**src/rtl/memory.sv**
```systemverilog
// ---------------------------------------------------------------------------
// memory
//   Single-port synchronous RAM (WIDTH x DEPTH) behind a valid/ready request
//   handshake. One request per cycle: a write (wr_rd=1) or a read (wr_rd=0).
//   A request is accepted on a rising clock edge when valid and ready are both
//   high. Reads have one cycle of latency, and rdata holds its value until the
//   next accepted read. The storage array is named `mem` so that a testbench
//   can load or dump it directly.
//
// Ports
//   clk    in   1           clock; all state updates on the rising edge
//   rst    in   1           asynchronous reset, active low (0 = in reset)
//   wr_rd  in   1           request type: 1 = write, 0 = read
//   addr   in   ADDR_WIDTH  word address
//   wdata  in   WIDTH       write data
//   valid  in   1           request valid
//   ready  out  1           request can be accepted this cycle
//   rdata  out  WIDTH       registered read data
// ---------------------------------------------------------------------------
module memory #(
   parameter int WIDTH      = 8,
   parameter int DEPTH      = 16,
   parameter int ADDR_WIDTH = $clog2(DEPTH)
) (
   input  logic                  clk,
   input  logic                  rst,
   input  logic                  wr_rd,
   input  logic [ADDR_WIDTH-1:0] addr,
   input  logic [WIDTH-1:0]      wdata,
   input  logic                  valid,
   output logic                  ready,
   output logic [WIDTH-1:0]      rdata
);

   logic [WIDTH-1:0] mem [0:DEPTH-1];

   logic accept;
   logic in_range;

   assign accept = valid & ready;

   // A power-of-two depth covers the whole address space, so every address
   // is valid. Otherwise, addresses past the last word are treated as holes:
   // writes to them are dropped and reads from them return zero.
   generate
      if (DEPTH == (1 << ADDR_WIDTH)) begin : g_full_range
         assign in_range = 1'b1;
      end else begin : g_partial_range
         localparam logic [ADDR_WIDTH:0] DEPTH_W = (ADDR_WIDTH + 1)'(DEPTH);
         assign in_range = ({1'b0, addr} < DEPTH_W);
      end
   endgenerate

   // ready rises on the first edge after reset is released and then stays
   // high. There is no back-pressure.
   always_ff @(posedge clk or negedge rst) begin
      if (!rst) begin
         ready <= 1'b0;
      end else begin
         ready <= 1'b1;
      end
   end

   // Registered read port. It updates only on an accepted read.
   always_ff @(posedge clk or negedge rst) begin
      if (!rst) begin
         rdata <= '0;
      end else if (accept && !wr_rd) begin
         rdata <= in_range ? mem[addr] : '0;
      end
   end

   // Storage. Reset clears every word. A reset that arrives before the edge
   // of an in-flight write wins, so the write never lands.
   always_ff @(posedge clk or negedge rst) begin
      if (!rst) begin
         for (int i = 0; i < DEPTH; i++) begin
            mem[i] <= '0;
         end
      end else if (accept && wr_rd && in_range) begin
         mem[addr] <= wdata;
      end
   end

endmodule

```
**config.mk**
```make
export PLATFORM = asap7
export DESIGN_NAME = memory
export DESIGN_NICKNAME = d
export VERILOG_FILES = /design/src/rtl/memory.sv
export SDC_FILE = /design/constraint.sdc
export NUM_CORES = 1
export LEC_CHECK = 0
export BUFFER_PORTS_ARGS = -buffer_cell BUFx2_ASAP7_75t_R
export CORE_ASPECT_RATIO = 0.7
export CORE_MARGIN = 2
export CORE_UTILIZATION = 64
export CORNER = TC
export CTS_BUF_LIST = BUFx8_ASAP7_75t_R
export DETAILED_ROUTE_END_ITERATION = 7
export GPL_ROUTABILITY_DRIVEN = 0
export HOLD_SLACK_MARGIN = 5.0
export PLACE_DENSITY_LB_ADDON = 0.3
export SYNTH_ARGS = -nofsm -noshare
export SYNTH_HDL_FRONTEND = slang
export SYNTH_SLANG_ARGS = --single-unit
```
**constraint.sdc**
```tcl
# times in ps, capacitances in fF
create_clock -name clk -period 315 [get_ports clk]
set_clock_uncertainty 5 [all_clocks]
set_input_delay 63 -clock clk [delete_from_list [all_inputs] [get_ports clk]]
set_output_delay 63 -clock clk [all_outputs]
set_load 0.5 [all_outputs]
```
======== Word level (Yosys, flattened, before mapping) ========
Index checks and enable logic that the tools add are counted.
W data, S select, Z words.
operators by class
  magnitude comparators ................... 2
  mux-type cells .......................... 6
  bitwise gates (word level) .............. 2
  reduce and logical (&&, ||, !) cells .... 4
operators with widths
  cell                  number
  $bwmux W128           1
  $bmux W8 S4           1
  $demux W8 S4          1
  $mux W8               3
  $ge A5 B5 Y1 const B  1
  $lt A5 B1 Y1 const B  1
  $not A4 Y5            1
  $logic_and A1 B1 Y1   3
  $and A1 B1 Y1         1
  $logic_not A1 Y1      1
word-level totals
  bits in registers ....................... 137
  input bits .............................. 16
  output and inout port bits .............. 9
  word-level logic and storage cells ...... 32

======== Logic depth before layout (Yosys ltp) ========
Gate-level depths: netlist (run 1).
  depth in word-level cells ............... 6
  mapped depth ............................ 8
  mapped depth without buffers ............ 5

======== Worst setup path before layout (run 1) ========
No wires, ideal clock.
  path kind ............................... in2reg
  start point ............................. in addr[3]
  end point ............................... reg mem[69] (netlist bit)
  data arrival time ....................... 254.0 ps
  data required time ...................... 291.2 ps
  setup slack ............................. 37.2 ps
  stages .................................. 8
  path buffers ............................ 3
  cells stage by stage .................... BUFx2 INVx1 AND2x2 BUFx3 NAND2x2 BUFx3 NAND2x1 OA21x2
between the ends
  word-level cells in the longest chain between the ends .. 6
  elaborated cells on any way between the ends .. 7
  classes of those cells .................. order compare (2); mux (3); bitwise (1); reduce/logical (1)
ends and longest elaborated chain
  item                                                                RTL line  RTL
  start: declaration                                                  28        input logic [ADDR_WIDTH-1:0] addr,
  $not A4 Y5 (implied by the code) *                                  81        mem[addr] <= wdata;
  $ge A5 B5 Y1 (implied by the code) or $lt A5 B1 Y1 (tied branches)  81
  $logic_and A1 B1 Y1 (implied by the code)                           81
  $mux W8 (implied by the code)                                       81
  $demux W8 S4 *                                                      81
  $bwmux W128 *                                                       81
  end signal: indexed assignment                                      81
  end: declaration                                                    35        logic [WIDTH-1:0] mem [0:DEPTH-1];
Mark *: on every way between the ends. The rest lies on a longest branch, timed or not.
A chain may end at the register's enable or synchronous reset.

======== Worst setup path in the final report (run 1) ========
  start point ............................. reg ready
  end point ............................... reg mem[97] (netlist bit)
between the ends
  word-level cells in the longest chain between the ends .. 2
ends and longest elaborated chain
  item                      RTL line  RTL
  start: declaration        31        output logic ready,
  start signal: assignment  58        ready <= 1'b0;
  start signal: assignment  60        ready <= 1'b1;
  $and A1 B1 Y1             40        assign accept = valid & ready;
  $logic_and A1 B1 Y1       80        end else if (accept && wr_rd && in_range) begin
No other way between the ends.

==> results.md, run 1 <==
* Status: finished clean
* Total congestion overflow at 0
* CP arrival at 350 ps
* Synth Instances at 730
* Starting density of the core at 67.05%
* Compound-cell area share of the yosys netlist at 21.09%
* Vias in the first global route at 6397
* Worst r2r src: ready$_DFF_PN0_
* Via-per-instance ratio at 7.502
* Max-slew violation count at 0
* RSZ-0062 raised after global routing: false
* Total CTS buffers at 17
* Sum Neg Setup Slack at 0 ps
* Worst path required time at 355 ps
* Fmax at 3231 MHz
* Row count at 38
* Layout cell share with drive strength beyond 1 at 23.96%
* Net Sw Frac at 29.34%
* H-tree depth at 4
* Via Count at 7269
* Syn avg cell area at 0.1430 um2
* HPWL after DPL at 1.418 mm
* Core Box Area at 155.7 um2
* Yosys reg bits at 137
* Critical path class: flop to flop
* Worst setup SP type: flop
* Die area at 282.9 um2
* Hold WC Path Type: primary input to async pin
* Routed WL at 2.165 mm
* Cts-stage hold buffer count at 1
* XOR/XNOR Fraction of Synth Area at 0%
* Leading area contributor after synthesis: DFFASRHQNx1
* Yosys top cell area share at 49.75%
* Initial DRC count at 292
* Io pins at 25
* Clk slew on worst S/H paths at 18 ps
* Peak VDD IR at 4.947 mV
* Switching power total at 0.3963 mW
* Pin count of the biggest net entering global routing at 69
* 1st-pass router iterations at 4
* Final hold vios at 0
* Area share of and/or/nand/nor cells after synthesis at 22.32%
* Sequential share of power at 45.8%
* Routed Antenna Nets at 0
* DRC violations left at 0
* IO Port Bufs at 24
* Slew margin rel. at 52.26%
* Seq/Total Area, Yosys at 49.75%
* ANT cells at 0
* Pre-CTS setup slack at 7.071 ps
* Top post-synthesis cells by area: DFFASRHQNx1 (50%), NAND2x1 (13%), OA21x2 (9.2%)
* # clock sinks at 137
* Die Y-Extent at 14.69 um
* Max-cap violation count at 0
* Setup ws final at 5.517 ps
* Netlist cell types at 27
* Clk pwr share at 33.5%
* DIE WIDTH at 19.26 um
* Routed len/inst at 2.234 um
* Mapped Area at 104.4 um2
* Internal power at 0.9545 mW
* GRT Util Overall at 9.418%
* Setup Viol. Count Final at 0
* Slew @ Worst Pin at 152.8 ps
* Most common cell after layout, fill and taps aside: NAND2x1
* Clock latency on the worst-skew pair at 67 ps
* Ys Warns at 1
* Postcts setup bufs at 0
* Longest Clk Path Bufs at 2
* Commonest non-fill, non-tap cells in the layout: NAND2x1 (152), TIEHIx1 (138), DFFASRHQNx1 (137)
* Comb pwr share at 20.7%
* First-pass GRT wire length at 3.410 mm
* CTS resizes at 0
* Max FO, Critical Path at 10
* Setup crit start: ready$_DFF_PN0_
* Largest family of logic cells by synthesized area: simple AND/OR/NAND/NOR gates
* Final net count at 896
* Period Utilization, post-route at 98.25%
* Clock tree root driver cell: BUFx8
* CP Capture Type: flop
* Adder-Cell Fraction of Synth Area at 0%
* Leakage power at 83.14 nW
* P per Cell Area at 11520 mW/mm2
* Fill cell count at 781
* CTS tree: done
* Layout area overhead at 12.36%
* Final core occ at 75.34%
* Minimum clock period at 309.5 ps
-- critical path, stage by stage (launching register included) --
cell and delay (ps):
DFFASRHQNx1 71, INVx2 20, AND5x1 62, BUFx3 40, NAND2x1 37, NAND2x1 26
OA21x2 25
-- sequential cells by signal, indices dropped and copies added (netlist names) --
register / count
mem: 128
rdata: 8
ready: 1
-- layer usage --
layer | routed length, um | up-vias | track usage (%) | part of all wire (%)
M1 | - | 2586 | - | -
M6 | 0 | 0 | 0 | 0
M7 | 0 | - | 0 | 0
M5 | 55 | 0 | 2.328 | 2.5
M2 | 739 | 3925 | 23.96 | 34
M3 | 988 | 705 | 17.10 | 46
M4 | 380 | 53 | 3.050 | 18
-- power by group through the flow --
stage	combinational, mW	sequential, mW	clock (mW)
after detailed placement	0.275	0.628	0
final	0.280	0.618	0.453
after floorplan	0.230	0.621	0
after global placement	0.271	0.627	0
after CTS	0.278	0.618	0.454
after global routing	0.293	0.622	0.470
-- final cells by class --
| type | instances | area (um2) | share of cell area [%] |
|---|---|---|---|
| well taps | 76 | 2.216 | 1.889 |
| clock buffers | 22 | 3.849 | 3.282 |
| repair buffers | 46 | 4.461 | 3.804 |
| multi-input cells | 480 | 45.31 | 38.63 |
| inverters | 60 | 2.668 | 2.275 |
| tie cells | 138 | 6.036 | 5.146 |
| flip-flops and latches | 137 | 51.93 | 44.28 |
| clock inverters | 10 | 0.8165 | 0.6961 |
-- worst paths after layout --
check | endpoint | slack [ps] | cells after the start
max in group asynchronous | mem[100]$_DFFE_PN0P_ | 184 | 3
min in group clk | mem[97]$_DFFE_PN0P_ | 44 | 2
setup / recovery | mem[97]$_DFFE_PN0P_ | 6 | 6
setup reg to reg | mem[97]$_DFFE_PN0P_ | 6 | 6
hold / removal | mem[26]$_DFFE_PN0P_ | 14 | 2
hold reg to reg | mem[95]$_DFFE_PN0P_ | 54 | 1
-- cell usage after synthesis --
cell,count
NAND2x2,2
BUFx2,36
OA211x2,26
TIEHIx1,1
OR3x1,12
AOI21x1,1
AND3x1,28
AO33x2,2
AND4x1,2
AND2x4,1
AND5x1,2
INVx2,1
AND5x2,1
BUFx3,9
INVx3,1
INVx1,58
AO21x1,84
BUFx6f,7
AND2x2,9
OA21x2,94
AOI211x1,2
OR5x1,3
NAND2x1,152
AO32x1,10
OAI21x1,1
DFFASRHQNx1,137
NOR2x1,48
-- cell families after synthesis --
kind of cell           count (synthesis)
and+or+nand+nor                      260
AOI/OAI and AO/OA                    220
DFF                                  137
buffers and inverters                112
other                                  1
-- stage by stage --
| stage | std cells | power [mW] | area [um2] | hold slack (ps) |
|---|---|---|---|---|
| global route | 969 | 1.386 | 117.3 | 13.23 |
| finish | 969 | 1.351 | 117.3 | 14.37 |
| floorplan | 867 | 0.8509 | 110.4 | 36.84 |
| global placement | 936 | 0.8982 | 112.6 | 53.72 |
| detailed placement | 936 | 0.9030 | 112.6 | 54.50 |
| CTS | 969 | 1.350 | 117.3 | 18.79 |
Note: power is estimated with default switching activity, not from simulation.
==> inputs of run 2 (changes only) <==
==> constraint.sdc (replaced) <==
# times in ps, capacitances in fF
create_clock -name clk -period 340 [get_ports clk]
set_clock_uncertainty 5 [all_clocks]
set_input_delay 68 -clock clk [delete_from_list [all_inputs] [get_ports clk]]
set_output_delay 68 -clock clk [all_outputs]
set_load 0.5 [all_outputs]
==> run 2 against run 1 <==
Effect of this change: sequential power is 7.3% lower; clock power is 12% lower; fmax is 0.81% higher; power is 8.9% lower.
==> results.md, run 2 (synthesis gave the netlist of run 1 again) <==
* Fmax at 3257 MHz
* First-pass GRT wire length at 3.434 mm
* Final hold vios at 0
* WL M2 at 737 um
* Status: finished clean
* Switching power total at 0.3656 mW
* Leakage power at 81.29 nW
* IO Port Bufs at 24
* Pre-CTS setup slack at 20.78 ps
* Final net count at 893
* Vias in the first global route at 6412
* Max-cap violation count at 0
* HPWL after DPL at 1.444 mm
* Worst path required time at 379 ps
* ANT cells at 0
* CP max stage delay at 70 ps
* CP Capture Type: flop
* Row count at 38
* RSZ-0062 raised after global routing: false
* Total CTS buffers at 17
* Clock tree root driver cell: BUFx8
* Cell Chain, Critical Path: INVx2 -> AND5x1 -> NAND2x1 -> NAND2x1 -> OA21x2
* Setup Viol. Count Final at 0
* Initial DRC count at 299
* Via-per-instance ratio at 7.602
* Layout area overhead at 11.52%
* Largest register FFs at 128
* # clock sinks at 137
* Setup crit start: ready$_DFF_PN0_
* Io pins at 25
* H-tree depth at 4
* CP arrival at 346 ps
* Fill cell count at 793
* Cts-stage hold buffer count at 0
* Sum Neg Setup Slack at 0 ps
* CTS resizes at 0
* M3 wire len at 1.024 mm
* Sequential share of power at 46.6%
* Critical path class: flop to flop
* Most common cell after layout, fill and taps aside: NAND2x1
* Worst setup SP type: flop
* Total power at 1.230 mW
* Starting density of the core at 67.05%
* DIE WIDTH at 19.26 um
* Final non-filler cell area at 116.4 um2
* Peak VDD IR at 4.775 mV
* Layout Cells excl Fill at 966
* Slowest CP cell: DFFASRHQNx1
* Net Sw Frac at 29.73%
* Largest regs: mem x128, rdata x8, ready x1
* Clk slew on worst S/H paths at 16 ps
* Multi-input gate area at 45.31 um2
* Period Utilization, post-route at 90.29%
* Storage cell area at 51.93 um2
* Die area at 282.9 um2
* Postcts setup bufs at 0
* Setup ws final at 33.00 ps
* Max-slew violation count at 0
* Clock latency on the worst-skew pair at 64 ps
* Routed Antenna Nets at 0
* Internal power at 0.8643 mW
* Total congestion overflow at 0
* DRC violations left at 0
* Routed WL at 2.188 mm
* Pin count of the biggest net entering global routing at 69
* Layout cell share with drive strength beyond 1 at 23.82%
* Dpl cells at 934
* Via Count at 7344
* Routed len/inst at 2.265 um
* Slew margin rel. at 35.19%
* Slew @ Worst Pin at 207.4 ps
* Hold WC Path Type: primary input to async pin
* Core Box Area at 155.7 um2
* Longest Clk Path Bufs at 2
* GRT Util Overall at 9.538%
* 1st-pass router iterations at 4
* P per Cell Area at 10570 mW/mm2
* Top cell by count, worst path: NAND2x1
* Clk pwr share at 32.4%
* Reg with most FFs: mem
* Comb pwr share at 21.0%
* Worst r2r src: ready$_DFF_PN0_
* Die Y-Extent at 14.69 um
* CTS tree: done
* Minimum clock period at 307.0 ps
* Placed cell area at 112.0 um2
* Commonest non-fill, non-tap cells in the layout: NAND2x1 (152), TIEHIx1 (138), DFFASRHQNx1 (137)
* M4 wire length at 372 um
* Max FO, Critical Path at 16
run 2: cell types whose count changed in the layout (fill, tap and decap cells not counted), sizes merged:
cell	change
BUF	-5
INV	+2
run 2: power groups by stage:
stage                     Clock (mW)  Sequential, mW  Combinational (mW)
after global placement             0           0.581               0.250
after CTS                      0.399           0.573               0.256
after detailed placement           0           0.582               0.255
after floorplan                    0           0.575               0.213
after global routing           0.414           0.577               0.271
final                          0.398           0.573               0.259
run 2: area by class of cell:
type / instances / share of cell area [%]
clock buffers: 20 / 3.006
tie cells: 138 / 5.185
inverters: 60 / 2.292
multi-input cells: 480 / 38.92
flip-flops and latches: 137 / 44.61
clock inverters: 12 / 0.7639
repair buffers: 43 / 3.319
well taps: 76 / 1.904
run 2: final timing paths:
kind / endpoint / slack [ps] / depth (start not counted)
worst max register to register: mem[2]$_DFFE_PN0P_ / 33 / 5
worst max-delay path: mem[2]$_DFFE_PN0P_ / 33 / 5
max in group asynchronous: mem[17]$_DFFE_PN0P_ / 180 / 2
worst min-delay path: mem[14]$_DFFE_PN0P_ / 9 / 1
worst min register to register: mem[95]$_DFFE_PN0P_ / 56 / 1
min in group clk: mem[97]$_DFFE_PN0P_ / 48 / 2
run 2: routing by layer:
metal	GRT usage, %	vias up	part of all wire [%]
M1	-	2580	-
M2	23.85	3977	34
M3	17.69	731	47
M4	3.106	56	17
M5	2.343	0	2.5
M6	0	0	0
M7	0	-	0
run 2: metrics by stage:
| step | util, % | hold WS, ps |
|---|---|---|
| finish | 74.78 | 9.125 |
| global route | 74.78 | 14.37 |
| floorplan | - | 41.84 |
| detailed placement | 71.96 | 57.22 |
| global placement | 71.96 | 53.93 |
| CTS | 74.78 | 24.54 |
run 2: critical path: cells and delay by family, from the launching register on:
| kind | cells | cell delay, ps |
|---|---|---|
| compound gates | 1 | 25 |
| buf+inv | 1 | 20 |
| flops | 1 | 70 |
| simple gates | 3 | 160 |
==> inputs of run 3 (changes only) <==
--- a/config.mk
+++ b/config.mk
@@ -8,9 +8,8 @@
 export BUFFER_PORTS_ARGS = -buffer_cell BUFx2_ASAP7_75t_R
 export CORE_ASPECT_RATIO = 0.7
 export CORE_MARGIN = 2
-export CORE_UTILIZATION = 64
+export CORE_UTILIZATION = 62
 export CORNER = TC
-export CTS_BUF_LIST = BUFx8_ASAP7_75t_R
 export DETAILED_ROUTE_END_ITERATION = 7
 export GPL_ROUTABILITY_DRIVEN = 0
 export HOLD_SLACK_MARGIN = 5.0
==> run 3 against run 2 <==
Effect of this change: highest routed layer unchanged; largest power group unchanged; power is 5.6% higher; sequential power hardly changed; critical path depth stayed put.
==> results.md, run 3 (synthesis gave the netlist of run 1 again) <==
* Via-per-instance ratio at 7.589
* Layout area overhead at 12.26%
* Max-cap violation count at 0
* Peak VDD IR at 5.656 mV
* Die area at 289.8 um2
* CP arrival at 362 ps
* Critical path class: flop to flop
* Hold slack final at 19.52 ps
* Clock latency on the worst-skew pair at 84 ps
* Most common cell after layout, fill and taps aside: NAND2x1
* Hold WC Path Type: primary input to async pin
* Routed Antenna Nets at 0
* Largest regs: mem x128, rdata x8, ready x1
* First-pass GRT wire length at 3.410 mm
* Setup ws final at 36.96 ps
* Largest register FFs at 128
* M3 wire len at 1.038 mm
* Reg with most FFs: mem
* Postcts setup bufs at 0
* Worst path required time at 399 ps
* Status: finished clean
* RSZ-0062 raised after global routing: false
* Period Utilization, post-route at 89.13%
* Clk slew on worst S/H paths at 16 ps
* Initial DRC count at 242
* Cts-stage hold buffer count at 1
* H-tree depth at 4
* Pin count of the biggest net entering global routing at 82
* Via Count at 7346
* Io pins at 25
* Max FO, Critical Path at 16
* Total CTS buffers at 17
* Longest Clk Path Bufs at 2
* Starting density of the core at 64.19%
* ANT cells at 0
* CTS resizes at 0
* M4 wire length at 382 um
* Leakage power at 82.75 nW
* Worst setup SP type: flop
* Fmax at 3300 MHz
* Final hold vios at 0
* Vias in the first global route at 6373
* Slew @ Worst Pin at 152.2 ps
* Total congestion overflow at 0
* DIE WIDTH at 19.51 um
* Routed len/inst at 2.277 um
* Max-slew violation count at 0
* DRC violations left at 0
* CP Capture Type: flop
* Clock tree root driver cell: BUFx4
* Core Box Area at 162.6 um2
* Row count at 39
* Final net count at 893
* Setup Viol. Count Final at 0
* WL M2 at 733 um
* Slew margin rel. at 52.43%
* # clock sinks at 137
* 1st-pass router iterations at 4
* Minimum clock period at 303.0 ps
* P per Cell Area at 11090 mW/mm2
* Routed WL at 2.204 mm
* Die Y-Extent at 14.86 um
* Commonest non-fill, non-tap cells in the layout: NAND2x1 (152), TIEHIx1 (138), DFFASRHQNx1 (137)
* Final core occ at 72.06%
* CTS tree: done
* Fill cell count at 779
* IO Port Bufs at 24
* Layout cell share with drive strength beyond 1 at 23.82%
* Pre-CTS setup slack at 31.96 ps
* GRT Util Overall at 9.109%
* HPWL after DPL at 1.444 mm
* Sum Neg Setup Slack at 0 ps
==> run 3: cell count changes in the layout (fill, tap and decap cells not counted) <==
cell	before	now
BUFx24	0	1
BUFx4	1	2
BUFx6f	5	2
INVx3	5	8
BUFx10	1	18
BUFx3	14	15
INVx5	1	0
BUFx8	20	3
BUFx2	22	24
INVx2	5	1
==> run 3: cell type report <==
cell class              instances  area, um2  share of cell area (%)
multi-input cells             480      45.31                   38.67
clock inverters                10     0.7727                  0.6594
repair buffers                 43      3.893                   3.322
clock buffers                  22      4.301                   3.670
tie cells                     138      6.036                   5.151
flip-flops and latches        137      51.93                   44.31
well taps                      78      2.274                   1.941
inverters                      60      2.668                   2.277
==> run 3: stage by stage <==
| stage | instance area (um2) | instances | power, mW |
|---|---|---|---|
| 2_1_floorplan | 110.4 | 867 | 0.7884 |
| 3_3_place_gp | 112.0 | 934 | 0.8306 |
| 3_5_place_dp | 112.0 | 934 | 0.8359 |
| 4_1_cts | 117.1 | 967 | 1.297 |
| 5_1_grt | 117.2 | 968 | 1.332 |
| 6_report | 117.2 | 968 | 1.299 |
==> run 3: critical path: stages, from the launching register on <==
cell and delay [ps]:
DFFASRHQNx1 69, INVx2 20, AND5x1 61, NAND2x1 68
NAND2x1 28, OA21x2 25
==> run 3: layer usage <==
metal  global-route usage (%)  share of wire, %
M5                      2.313               2.2
M4                      2.945                17
M3                      17.12                47
M2                      22.43                33
M6                          0                 0
M7                          0                 0
==> run 3: path summary, 6_finish.rpt <==
| path | start | end | slack, ps | depth (start not counted) |
|---|---|---|---|---|
| worst max-delay path | ready$_DFF_PN0_ | mem[2]$_DFFE_PN0P_ | 37 | 5 |
| worst min-delay path | rst | mem[123]$_DFFE_PN0P_ | 20 | 3 |
| worst max register to register | ready$_DFF_PN0_ | mem[2]$_DFFE_PN0P_ | 37 | 5 |
| worst min register to register | mem[95]$_DFFE_PN0P_ | mem[95]$_DFFE_PN0P_ | 54 | 1 |
| max in group asynchronous | rst | mem[3]$_DFFE_PN0P_ | 195 | 4 |
| min in group clk | wdata[1] | mem[65]$_DFFE_PN0P_ | 30 | 2 |
==> run 3: where the power goes <==
part	total [mW]	switching (mW)	internal, mW
combinational	0.258	0.122	0.137
sequential	0.574	0.0567	0.517
clock	0.467	0.196	0.271
